<file path="config.mk">
export PLATFORM = ihp-sg13g2
export DESIGN_NAME = pwm_fade_ctrl
export DESIGN_NICKNAME = d
export VERILOG_FILES = /design/src/rtl/pwm_fade_ctrl.sv
export SDC_FILE = /design/constraint.sdc
export NUM_CORES = 1
export LEC_CHECK = 0
export ABC_AREA = 1
export BUFFER_PORTS_ARGS = -buffer_cell sg13g2_buf_4
export CORE_ASPECT_RATIO = 1.4
export CORE_MARGIN = 22
export CORE_UTILIZATION = 45
export DETAILED_ROUTE_END_ITERATION = 6
export MAX_ROUTING_LAYER = Metal4
export PLACE_DENSITY_LB_ADDON = 0.3
export SYNTH_ARGS = -nofsm -noshare
export SYNTH_HDL_FRONTEND = slang
export SYNTH_SLANG_ARGS = --single-unit
</file>
<file path="constraint.sdc">
create_clock -name clk -period 1.81 [get_ports clk]
set_input_delay 0.181 -clock clk [delete_from_list [all_inputs] [get_ports clk]]
set_output_delay 0.181 -clock clk [all_outputs]
set_load 0.01 [all_outputs]
</file>
<file path="src/rtl/pwm_fade_ctrl.sv">
// PWM period counter plus per-channel duty fader for four channels.
// Optional abort input enabled by defining PWM_FADE_ABORT_EN.
module pwm_fade_ctrl #(
    parameter int unsigned PERIOD = 100
) (
    input  logic       clk,
    input  logic       rst,
    input  logic       req_valid,
    output logic       req_ready,
    input  logic [1:0] req_ch,
    input  logic [6:0] req_duty,
    input  logic [3:0] req_step,
`ifdef PWM_FADE_ABORT_EN
    input  logic       abort,
`endif
    output logic [6:0] cnt,
    output logic       period_wrap,
    output logic [6:0] duty0,
    output logic [6:0] duty1,
    output logic [6:0] duty2,
    output logic [6:0] duty3,
    output logic       busy,
    output logic       done
);

    typedef enum logic [1:0] {
        IDLE = 2'd0,
        RAMP = 2'd1,
        DONE = 2'd2
    } state_t;

    localparam logic [6:0] LAST    = 7'(PERIOD - 1);
    localparam logic [6:0] TGT_MAX = 7'(PERIOD);

    state_t     state;
    logic [6:0] duty [4];
    logic [1:0] ch_q;
    logic [6:0] target_q;
    logic [3:0] step_q;

    logic       wrap_next;
    logic       abort_hit;
    logic [6:0] cur;
    logic [7:0] up8;
    logic [7:0] dn8;
    logic [6:0] next_duty;

    assign wrap_next = (cnt == LAST);

`ifdef PWM_FADE_ABORT_EN
    assign abort_hit = abort;
`else
    assign abort_hit = 1'b0;
`endif

    // 8-bit intermediates keep both directions free of 7-bit wrap-around
    always_comb begin
        cur       = duty[ch_q];
        up8       = {1'b0, cur} + {4'b0000, step_q};
        dn8       = {1'b0, cur} - {4'b0000, step_q};
        next_duty = cur;
        if (cur < target_q) begin
            next_duty = (up8 >= {1'b0, target_q}) ? target_q : up8[6:0];
        end else if (cur > target_q) begin
            next_duty = ({1'b0, cur} <= ({1'b0, target_q} + {4'b0000, step_q}))
                        ? target_q : dn8[6:0];
        end
    end

    always_ff @(posedge clk) begin
        if (rst) begin
            cnt         <= '0;
            period_wrap <= 1'b0;
            for (int unsigned i = 0; i < 4; i++) duty[i] <= '0;
            state       <= IDLE;
            ch_q        <= '0;
            target_q    <= '0;
            step_q      <= '0;
            done        <= 1'b0;
        end else begin
            cnt         <= wrap_next ? '0 : cnt + 7'd1;
            period_wrap <= wrap_next;
            done        <= 1'b0;
            case (state)
                IDLE: begin
                    if (req_valid) begin
                        ch_q     <= req_ch;
                        target_q <= (req_duty > TGT_MAX) ? TGT_MAX : req_duty;
                        step_q   <= (req_step == 4'd0) ? 4'd1 : req_step;
                        state    <= RAMP;
                    end
                end
                RAMP: begin
                    if (abort_hit) begin
                        state <= IDLE;
                    end else if (duty[ch_q] == target_q) begin
                        state <= DONE;
                        done  <= 1'b1;
                    end else if (wrap_next) begin
                        duty[ch_q] <= next_duty;
                    end
                end
                DONE:    state <= IDLE;
                default: state <= IDLE;
            endcase
        end
    end

    assign req_ready = (state == IDLE);
    assign busy      = (state == RAMP);
    assign duty0     = duty[0];
    assign duty1     = duty[1];
    assign duty2     = duty[2];
    assign duty3     = duty[3];

endmodule
</file>
* Word-level counts from Yosys, hierarchy flattened
Memories as Yosys holds them, arrays and structs flattened. A register that Yosys moved wholly into a read port is not among the register bits. Cells that the tools add are included.
Word-level totals: register bits 24, RAM bits 28, input bits 16, logic and storage cells 52, memories kept 1
Memories:
- duty | words 4, width 7, rd ports 5, clocked after memory_dff 1, write ports 4, line 36 | logic [6:0] duty [4];
Cells by class: add/sub/neg operators 4, order comparisons 5, eq/ne operators 5, muxes and demuxes 22, bitwise gates (word level) 1, reductions and logical operators 7
Operators with widths (count):
- 2-to-1 mux 7 bit | 6
- adder 7 x 4 -> 8 bit | 2
- 2-to-1 mux 2 bit | 5
- 2-to-1 mux 1 bit | 9
- >= comparator 8 x 7 -> 1 bit | 1
- <= comparator 7 x 8 -> 1 bit | 1
- adder 7 x 1 -> 7 bit, second input constant | 1
- == test 7 bit | 1
- == test 7 bit, second input constant | 1
- greater-than comparator 7 bit | 1
- greater-than comparator 7 bit, second input constant | 1
- less-than comparator 7 bit | 1
- OR reduction 7 bit | 1
- subtractor 7 x 4 -> 7 bit | 1
- logical NOT 4 bit | 1
- 2-to-1 mux 4 bit | 1
- case mux 2 bit (2 select lines) | 1
- AND reduction 2 bit | 2
- OR reduction 2 bit | 2
- == test 2 x 1 -> 1 bit, second input constant | 1
- logical NOT 2 bit | 1
- != test 2 x 1 -> 1 bit, second input constant | 1
- != test 2 bit, second input constant | 1
- NOT 1 bit | 1

* Depth between registers and ports, before layout
Gate-level depths: netlist of the first run.
depth after elaboration 8, gate-level depth with buffers 24, mapped depth without buffers 21

* Worst setup path after synthesis of the first run
No wires, ideal clock.
kind reg2reg, start point register (tool-made name), end point memory duty[2][2], arrival 1730 ps, data required time 1692 ps, slack -38 ps, stages on the path, launching flop included 22, path buffers 4, clock period less this slack 1848 ps, path through dfrbpq_1 buf_8 buf_8 o21ai_1 nand2_2 xnor2_1 nand2_1 nand2_2 nand2_1 nand2_2 nand3_1 buf_2 nand3_1 nand2_1 nor2b_1 nand2_2 nand2_1 buf_4 a21oi_1 o21ai_1 nand3_1 nand2_1
RTL lines (line):
- end, declared | 36

==> results.json, run 1 <==
{
  "metal3_length_um": 5960,
  "syn_area_mm2": 0.00665,
  "place_area_mm2": 0.00856,
  "drt_iter0_drc": 283,
  "grt_start_max_net_pins": 9,
  "yosys.cell_types.count": 31,
  "synth_flop_cell": "dfrbpq_1",
  "worstHoldEndpoint": "target_q[0]",
  "fmax_ghz": 0.478,
  "p_comb_share_pct": 27.9,
  "crit_type": "reg -> reg",
  "switching_share_pct": 26.6,
  "rsz0062_at_grt": "true",
  "worst_slew_pin_slew_ns": 0.223,
  "fin_nets": 761,
  "via_per_inst": 5.55,
  "cp.required_ns": 1.87,
  "syn_avg_cell_area_um2": 13.0,
  "min_path_cells": 3,
  "fin_crit_ns": 2.09,
  "antenna_found_initial": 0,
  "skew_ns": 0.00541,
  "stdcell_count": 745,
  "hold_start": "req_duty[0]",
  "ios": 55,
  "drc_errors": 0,
  "leakagePower_nw": 371,
  "die_w_um": 147,
  "globalplace.congestion": 0.663,
  "powerDensity_mw_per_mm2": 360,
  "drv_fanout": 0,
  "dp_hpwl_um": 13200,
  "r2r_end": "duty[3][4]",
  "cp_slowest_cell": "dfrbpq_2",
  "initial_core_util_pct": 46.5,
  "core_area_mm2": 0.0143,
  "cpMostUsedCell": "nand2_2",
  "crit_chain": "buf_8 > nand2_2 > nand3_1 > nand3_1 > o21ai_1 > nand2_1 > nand2_2 > nand2_2 > nand2_2 > nand3_1 > buf_4 > nand3_1 > nand2_1 > a21oi_2 > nand2_2 > buf_2 > inv_2 > nand2_1 > nand2_2 > nand3_1 > nand2_1",
  "final_cell_mix": "buf_1, nand2_1, buf_4, tiehi, inv_1",
  "ant_nets": 0,
  "yosys_register_bits": 54,
  "cts_buffers": 9,
  "dieArea_mm2": 0.0276,
  "finalSetupViolCount": 28,
  "yosys_warnings": 1,
  "cp.depth": 21,
  "synth-seq-area-share_pct": 39.8,
  "fillCellCount": 816,
  "slew_headroom_pct": 91.1,
  "min_path_type": "in -> reg",
  "synth.area.top_cells": "dfrbpq_1, nand2_1, a21oi_1, nand3_1, o21ai_1",
  "crit_family": "simple AND/OR/NAND/NOR gates",
  "r2r_slack_ns": -0.28,
  "metal2_length_um": 8960,
  "syn_inst": 512,
  "drv_slew": 0,
  "startpoint_type": "register",
  "wl_um": 16100,
  "clockBufferDepth": 2,
  "hold_viol_final": 0,
  "grt_pass1_vias": 3968,
  "fin_worst_hold_slack_ns": 0.176,
  "path_clk_slew_ns": 0.03,
  "ctsHtreeMaxLevel": 3,
  "grt_usage_pct": 11.2,
  "p_switching_w": 0.000868,
  "drt_pre_antenna_iters": 5,
  "root_buffer": "buf_8",
  "die_h_um": 188,
  "cts_tree": "done",
  "post_drt_wl_per_cell_um": 21.6,
  "path_max_fanout": 6,
  "stdcell_area_mm2": 0.00907,
  "seq_power_share_pct": 51.7,
  "drive_gt1_share_pct": 21.7,
  "antenna_cells": 0,
  "synth_top_cell_by_area": "dfrbpq_1",
  "via_count": 4134,
  "end_kind": "register",
  "irDropWorstVdd_mv": 3.03,
  "portBuffers": 54,
  "grt_overflow": 0,
  "rows": 37,
  "drv_cap": 0,
  "layout_commonest_cell": "buf_1",
  "nWellTaps": 0,
  "cp.arrival_ns": 2.15,
  "grt_pass1_wl_um": 25400,
  "metal4WireLength_um": 1200,
  "syn_to_final_growth_pct": 36.4,
  "setup_ws_ns": -0.282,
  "slowest_delay_ns": 0.23,
  "finalCritPeriodShare_pct": 116,
  "violations": "negative setup slack",
  "reg2reg_depth": 21,
  "clkSinkCount": 54,
  "path_buf_inv": 4,
  "finalSetupTns_ns": -6.85,
  "dp.cells": 716,
  "power.share.clock_pct": 20.3,
  "p_int_w": 0.00240,
  "insertion_delay_ns": 0.18,
  "netlist.area_leader.share_pct": 39.8,
  "status": "finished with violations"
}
state kept, by name, indices dropped and copies added (netlist names), named ones only:
name / count
target_q: 7
done: 1
duty: 28
state: 2
period_wrap: 1
ch_q: 2
cnt: 7
step_q: 4
worst max-delay path by stage:
| stage | startpoint | endpoint | slack (ns) |
|---|---|---|---|
| floorplan | register | duty[2][2] | -0.02 |
| global placement | register | duty[2][5] | -0.18 |
| detailed placement | register | duty[2][5] | -0.26 |
| CTS | register | duty[2][5] | -0.17 |
| global route | register | duty[3][0] | -0.47 |
| finish | register | duty[3][4] | -0.28 |
kinds of logic (layout without fill, tap and decap cells):
| group | count (synthesis) | in the layout | share of synthesized area [%] |
|---|---|---|---|
| AOI/OAI and AO/OA | 108 | 108 | 15.6 |
| xor gates and xnor gates | 20 | 20 | 4.36 |
| buffers and inverters | 82 | 262 | 9.44 |
| DFF | 54 | 54 | 39.8 |
| other | 1 | 54 | 0.109 |
| and+or+nand+nor | 247 | 247 | 30.8 |
power groups by stage:
stage	Combinational [W]	Clock [W]	Sequential, W
after detailed placement	0.000787	0	0.00170
after global routing	0.000996	0.000727	0.00169
after floorplan	0.000553	0	0.00169
after CTS	0.000865	0.000680	0.00169
after global placement	0.000764	0	0.00170
final	0.000913	0.000664	0.00169
per-layer routing:
metal	GRT usage, %	vias up	part of all wire, %
Metal1	-	2126	-
Metal2	22.6	1815	56
Metal3	10.6	193	37
Metal4	0.563	0	7.4
Metal5	-	-	0
metrics by stage:
step	setup slack (ns)	util, %	power (W)
floorplan	-0.0236	-	0.00225
global placement	-0.180	59.9	0.00246
detailed placement	-0.265	59.9	0.00249
CTS	-0.174	63.1	0.00323
global route	-0.473	63.5	0.00341
finish	-0.282	63.5	0.00327
Yosys cell counts (7+ instances only):
cell / instances
a21oi_1: 50
nor2_1: 35
nand3_1: 45
xnor2_1: 14
inv_1: 55
nand2_1: 115
nand2_2: 19
buf_1: 7
o21ai_1: 45
dfrbpq_1: 54
nor3_1: 8
tightest hold or removal path: cells and delay by family:
kind / cells / cell delay [ns]
AOI/OAI and AO/OA: 1 / 0.05
buffers and inverters: 1 / 0.06
and+or+nand+nor: 1 / 0.03
final cells by class:
class,count,area [um^2],area share [%]
clock inverter,2,10.9,0.120
tie,54,392,4.32
timing repair buffer,188,1970,21.7
clock buffer,9,212,2.34
sequential,54,2650,29.2
inverter,63,379,4.18
multi-input combinational,375,3460,38.2
repair_timing:
action	4_1_cts	5_1_grt
endpoints found under the setup margin	28	28
setup buffers	14	4
hold buffers	0	0
pin swaps	22	10
gates resized for setup	30	6
(Power assumes the default switching activity.)
==> run 2: changes to the inputs <==
--- a/config.mk
+++ b/config.mk
@@ -13,6 +13,7 @@
 export DETAILED_ROUTE_END_ITERATION = 6
 export MAX_ROUTING_LAYER = Metal4
 export PLACE_DENSITY_LB_ADDON = 0.3
+export RECOVER_POWER = 25
 export SYNTH_ARGS = -nofsm -noshare
 export SYNTH_HDL_FRONTEND = slang
 export SYNTH_SLANG_ARGS = --single-unit
==> run 2 against run 1 <==
Against the previous run:
- the run still ends with negative setup slack unresolved
- critical path type unchanged
- non-clock buffer count did not move
- first-iteration DRC count is 1.8% lower
- die area is the same
- worst hold slack barely moved
- highest routed layer unchanged
- register-to-register slack barely moved
==> results.json, run 2 (synthesis gave the netlist of run 1 again) <==
{
  "status": "finished with violations",
  "violations": "negative setup slack",
  "irDropWorstVdd_mv": 3.03,
  "min_path_cells": 3,
  "drc_errors": 0,
  "die_w_um": 147,
  "hold_viol_final": 0,
  "clkSinkCount": 54,
  "path_max_fanout": 6,
  "powerDensity_mw_per_mm2": 362,
  "cts_buffers": 9,
  "portBuffers": 54,
  "post_drt_wl_per_cell_um": 21.6,
  "finalCritPeriodShare_pct": 116,
  "multiInputGateArea_mm2": 0.00346,
  "stdcell_count": 745,
  "drv_slew": 0,
  "drt_pre_antenna_iters": 5,
  "rows": 37,
  "drive_gt1_share_pct": 19.7,
  "grt_usage_pct": 11.2,
  "worstHoldEndpoint": "target_q[0]",
  "grt_pass1_vias": 3968,
  "cp.arrival_ns": 2.16,
  "skew_ns": 0.00530,
  "hold_start": "req_duty[0]",
  "ctsHtreeMaxLevel": 3,
  "via_per_inst": 5.58,
  "globalplace.congestion": 0.663,
  "layout_commonest_cell": "buf_1",
  "cp.required_ns": 1.87,
  "cts_hold_buffers": 0,
  "end_kind": "register",
  "core_area_mm2": 0.0143,
  "root_buffer": "buf_8",
  "slew_headroom_pct": 91.2,
  "dieArea_mm2": 0.0276,
  "r2r_end": "duty[3][4]",
  "wl_um": 16100,
  "clockBufferDepth": 2,
  "via_count": 4156,
  "finalSetupTns_ns": -6.91,
  "drv_cap": 0,
  "leakagePower_nw": 371,
  "crit_type": "reg -> reg",
  "drt_iter0_drc": 278,
  "fin_crit_ns": 2.09,
  "fin_nets": 761,
  "metal2_length_um": 8860,
  "path_clk_slew_ns": 0.03,
  "dp.cells": 716,
  "insertion_delay_ns": 0.18,
  "min_path_type": "in -> reg",
  "fmax_ghz": 0.477,
  "reg.largest.list": "duty x28, cnt x7, target_q x7",
  "ff_latch_area_mm2": 0.00265,
  "largest_reg_flops": 28,
  "rsz0062_at_grt": "true",
  "final_cell_mix": "buf_1, nand2_1, tiehi, inv_1, dfrbpq_1",
  "grt_start_max_net_pins": 9,
  "setup_ws_ns": -0.285,
  "grt_overflow": 0,
  "pre_cts_ws_ns": -0.265,
  "ant_nets": 0,
  "nWellTaps": 0,
  "ios": 55,
  "startpoint_type": "register",
  "antenna_cells": 0,
  "max_flop_register": "duty",
  "grt_pass1_wl_um": 25400,
  "r2r_slack_ns": -0.28,
  "metal3_length_um": 5960,
  "fillCellCount": 824,
  "cts_tree": "done",
  "initial_core_util_pct": 46.5,
  "reg2reg_depth": 21,
  "finalSetupViolCount": 28,
  "worst_slew_pin_slew_ns": 0.222,
  "dp_hpwl_um": 13200,
  "antenna_found_initial": 0,
  "drv_fanout": 0,
  "die_h_um": 188,
  "syn_to_final_growth_pct": 35.5,
  "metal4WireLength_um": 1300
}
[run 2: changes by cell type in the layout (fill, tap and decap cells not counted), sizes merged]
cell | before | now
buf | 197 | 190
dlygate4sd2 | 0 | 7
[run 2: per-layer routing]
| metal | track usage (%) | vias up | part of all wire (%) |
|---|---|---|---|
| Metal1 | - | 2124 | - |
| Metal2 | 22.6 | 1828 | 55 |
| Metal3 | 10.6 | 204 | 37 |
| Metal4 | 0.563 | 0 | 8.1 |
| Metal5 | - | - | 0 |
[run 2: what timing repair did]
| action | CTS | global route |
|---|---|---|
| gates resized for setup | 30 | 6 |
| setup buffers | 14 | 4 |
| cloned | 0 | 0 |
| setup endpoints to repair | 28 | 28 |
| endpoints found under the hold margin | 0 | 0 |
| pin swaps | 22 | 10 |
[run 2: final cells by class]
class | count | area share [%]
repair buffers | 188 | 21.2
clock buffers | 9 | 2.35
multi-input cells | 375 | 38.4
flip-flops and latches | 54 | 29.4
inverters | 63 | 4.21
clock inverters | 2 | 0.121
tie cells | 54 | 4.35
[run 2: worst max-delay path by stage]
stage                     startpoint          to  slack (ns)  depth (start not counted)
after floorplan             register  duty[2][2]       -0.02                         19
after global placement      register  duty[2][5]       -0.18                         18
after detailed placement    register  duty[2][5]       -0.26                         20
after CTS                   register  duty[2][5]       -0.17                         21
after global routing        register  duty[3][0]       -0.47                         21
final                       register  duty[3][4]       -0.28                         21
[run 2: power by group]
group,internal (W),switching [W]
clock,0.000369,0.000294
combinational,0.000364,0.000548
sequential,0.00166,0.0000248
[run 2: stage by stage]
step	utilization (%)	hold WS, ns	total power (W)	area, um^2
2_1_floorplan	-	0.266	0.00225	7090
4_1_cts	63.1	0.165	0.00323	9020
3_5_place_dp	59.9	0.291	0.00249	8560
3_3_place_gp	59.9	0.278	0.00246	8560
5_1_grt	63.1	0.165	0.00341	9020
6_report	63.1	0.176	0.00326	9020
[run 2: critical path, stage by stage (launching register included)]
cell      delay [ns]
dfrbpq_2        0.23
buf_8           0.10
nand2_2         0.04
nand3_1         0.05
nand3_1         0.16
o21ai_1         0.15
nand2_1         0.09
nand2_2         0.06
nand2_2         0.05
nand2_2         0.06
nand3_1         0.08
buf_4           0.10
nand3_1         0.06
nand2_1         0.08
a21oi_2         0.09
nand2_2         0.12
buf_2           0.11
inv_2           0.04
nand2_1         0.09
nand2_2         0.08
nand3_1         0.10
nand2_1         0.05
==> run 3: changes to the inputs <==
--- a/config.mk
+++ b/config.mk
@@ -7,7 +7,6 @@
 export LEC_CHECK = 0
 export ABC_AREA = 1
 export BUFFER_PORTS_ARGS = -buffer_cell sg13g2_buf_4
-export CORE_ASPECT_RATIO = 1.4
 export CORE_MARGIN = 22
 export CORE_UTILIZATION = 45
 export DETAILED_ROUTE_END_ITERATION = 6
==> run 3 against run 2 <==
Against the previous run:
- the run still ends with negative setup slack unresolved
- maximum frequency shrank 0.97%
- clock-buffer cell count stayed put
- cell area up 0.32%
- power down 6.5%
- wire length shrank 1.8%
- critical path type unchanged
- critical endpoint is now duty[2][6]
- highest routed layer unchanged
==> results.json, run 3 (synthesis gave the netlist of run 1 again) <==
{
  "startpoint_type": "register",
  "drv_fanout": 0,
  "root_buffer": "buf_4",
  "final_cell_mix": "buf_1, nand2_1, inv_1, tiehi",
  "reg2reg_depth": 22,
  "drt_pre_antenna_iters": 4,
  "drv_cap": 0,
  "insertion_delay_ns": 0.24,
  "fillCellCount": 774,
  "path_clk_slew_ns": 0.06,
  "finalSetupViolCount": 28,
  "layout_commonest_cell": "buf_1",
  "die_h_um": 166,
  "grt_start_max_net_pins": 9,
  "cp.required_ns": 1.93,
  "initial_core_util_pct": 46.8,
  "ctsHtreeMaxLevel": 3,
  "path_max_fanout": 6,
  "cp.arrival_ns": 2.24,
  "die_w_um": 166,
  "ios": 55,
  "p_comb_share_pct": 30.0,
  "grt_usage_pct": 11.2,
  "fin_worst_hold_slack_ns": 0.122,
  "via_count": 4085,
  "switching_share_pct": 27.5,
  "core_area_mm2": 0.0142,
  "power.share.clock_pct": 15.0,
  "stdcell_count": 759,
  "min_path_cells": 2,
  "max_flop_register": "duty",
  "antenna_found_initial": 0,
  "status": "finished with violations",
  "grt_pass1_wl_um": 25200,
  "reg.largest.list": "duty x28, cnt x7, target_q x7",
  "leakagePower_nw": 371,
  "seq_power_share_pct": 55.0,
  "violations": "negative setup slack",
  "setup_ws_ns": -0.305,
  "worstHoldEndpoint": "period_wrap",
  "dp_hpwl_um": 12800,
  "cts_tree": "done",
  "skew_ns": 0.00838,
  "syn_to_final_growth_pct": 35.9,
  "grt_pass1_vias": 4033,
  "cts_buffers": 9,
  "worst_slew_pin_slew_ns": 0.217,
  "fin_nets": 775,
  "grt_overflow": 0,
  "clkSinkCount": 54,
  "ant_nets": 0,
  "slew_headroom_pct": 91.3,
  "end_kind": "register",
  "p_switching_w": 0.000838,
  "drv_slew": 0,
  "drt_iter0_drc": 309,
  "p_int_w": 0.00221,
  "pre_cts_ws_ns": -0.279,
  "crit_type": "reg -> reg",
  "drive_gt1_share_pct": 19.6,
  "rsz0062_at_grt": "true",
  "drc_errors": 0,
  "post_drt_wl_per_cell_um": 20.9,
  "fin_crit_ns": 2.12,
  "clockBufferDepth": 2,
  "dp.cells": 724,
  "antenna_cells": 0,
  "hold_start": "rst",
  "p_total_w": 0.00305,
  "portBuffers": 54,
  "largest_reg_flops": 28,
  "hold_viol_final": 0,
  "r2r_end": "duty[2][6]",
  "finalCritPeriodShare_pct": 117,
  "powerDensity_mw_per_mm2": 337,
  "globalplace.congestion": 0.612,
  "nWellTaps": 0,
  "fmax_ghz": 0.473,
  "irDropWorstVdd_mv": 6.37,
  "min_path_type": "in -> reg",
  "dieArea_mm2": 0.0274,
  "via_per_inst": 5.38,
  "rows": 31,
  "r2r_slack_ns": -0.31,
  "wl_um": 15800
}
==> run 3: changes by cell type in the layout (fill, tap and decap cells not counted), moves of 3 or more <==
cell / delta
inv_2: -3
inv_1: +3
buf_2: +5
buf_8: -12
buf_1: +10
buf_4: +10
==> run 3: how the worst max path moves through the flow <==
| stage | to | slack (ns) | cells after the start | start |
|---|---|---|---|---|
| after floorplan | duty[2][2] | -0.02 | 19 | register |
| after global placement | duty[3][0] | -0.17 | 21 | register |
| after detailed placement | duty[3][0] | -0.28 | 20 | register |
| after CTS | duty[3][1] | -0.22 | 20 | register |
| after global routing | duty[3][5] | -0.43 | 22 | register |
| final | duty[2][6] | -0.31 | 22 | register |
==> run 3: power groups by stage <==
stage	Sequential [W]	Clock [W]	Combinational [W]
CTS	0.00168	0.000477	0.000854
global route	0.00168	0.000515	0.00100
detailed placement	0.00170	0	0.000788
finish	0.00168	0.000457	0.000916
global placement	0.00170	0	0.000765
floorplan	0.00169	0	0.000553
==> run 3: final cells by class <==
| class | instances | area, um^2 | area share (%) |
|---|---|---|---|
| clock inverter | 2 | 10.9 | 0.120 |
| inverter | 63 | 381 | 4.21 |
| clock buffer | 9 | 131 | 1.44 |
| sequential | 54 | 2650 | 29.3 |
| timing repair buffer | 202 | 1980 | 21.9 |
| tie | 54 | 392 | 4.33 |
| multi-input combinational | 375 | 3500 | 38.7 |
==> run 3: routing by layer <==
metal	GRT usage, %	wire, um
Metal4	0.271	1030
Metal3	11.7	6340
Metal5	-	0
Metal2	21.5	8460
==> run 3: timing repair <==
action / 4_1_cts / 5_1_grt
pin swaps: 18 / 22
setup buffers: 32 / 7
resized for setup: 19 / 19
endpoints found under the setup margin: 30 / 30
hold buffers: 0 / 0
==> run 3: through the flow <==
stage	TNS, ns	cell area (um^2)	util [%]
final	-7.49	9040	63.6
after global routing	-11.34	9040	63.6
after CTS	-5.21	8970	63.0
after detailed placement	-6.44	8580	60.3
after global placement	-3.60	8580	60.3
after floorplan	-0.221	7090	-
==> run 3: worst max-delay path: stages (launching register included) <==
cell and delay (ns):
dfrbpq_2 0.22, buf_8 0.09, nand2_2 0.03, nand3_1 0.14
a21oi_1 0.11, o21ai_1 0.08, nand2_1 0.05, nand2_2 0.06
nand2_2 0.04, nand2_2 0.05, buf_2 0.08, xnor2_1 0.14
buf_1 0.11, nand2_2 0.04, nand2_2 0.05, a21oi_2 0.10
nand2_2 0.15, buf_2 0.12, nand2_1 0.04, nand3_1 0.09
nand2_2 0.08, nand3_1 0.08, nand2_1 0.04
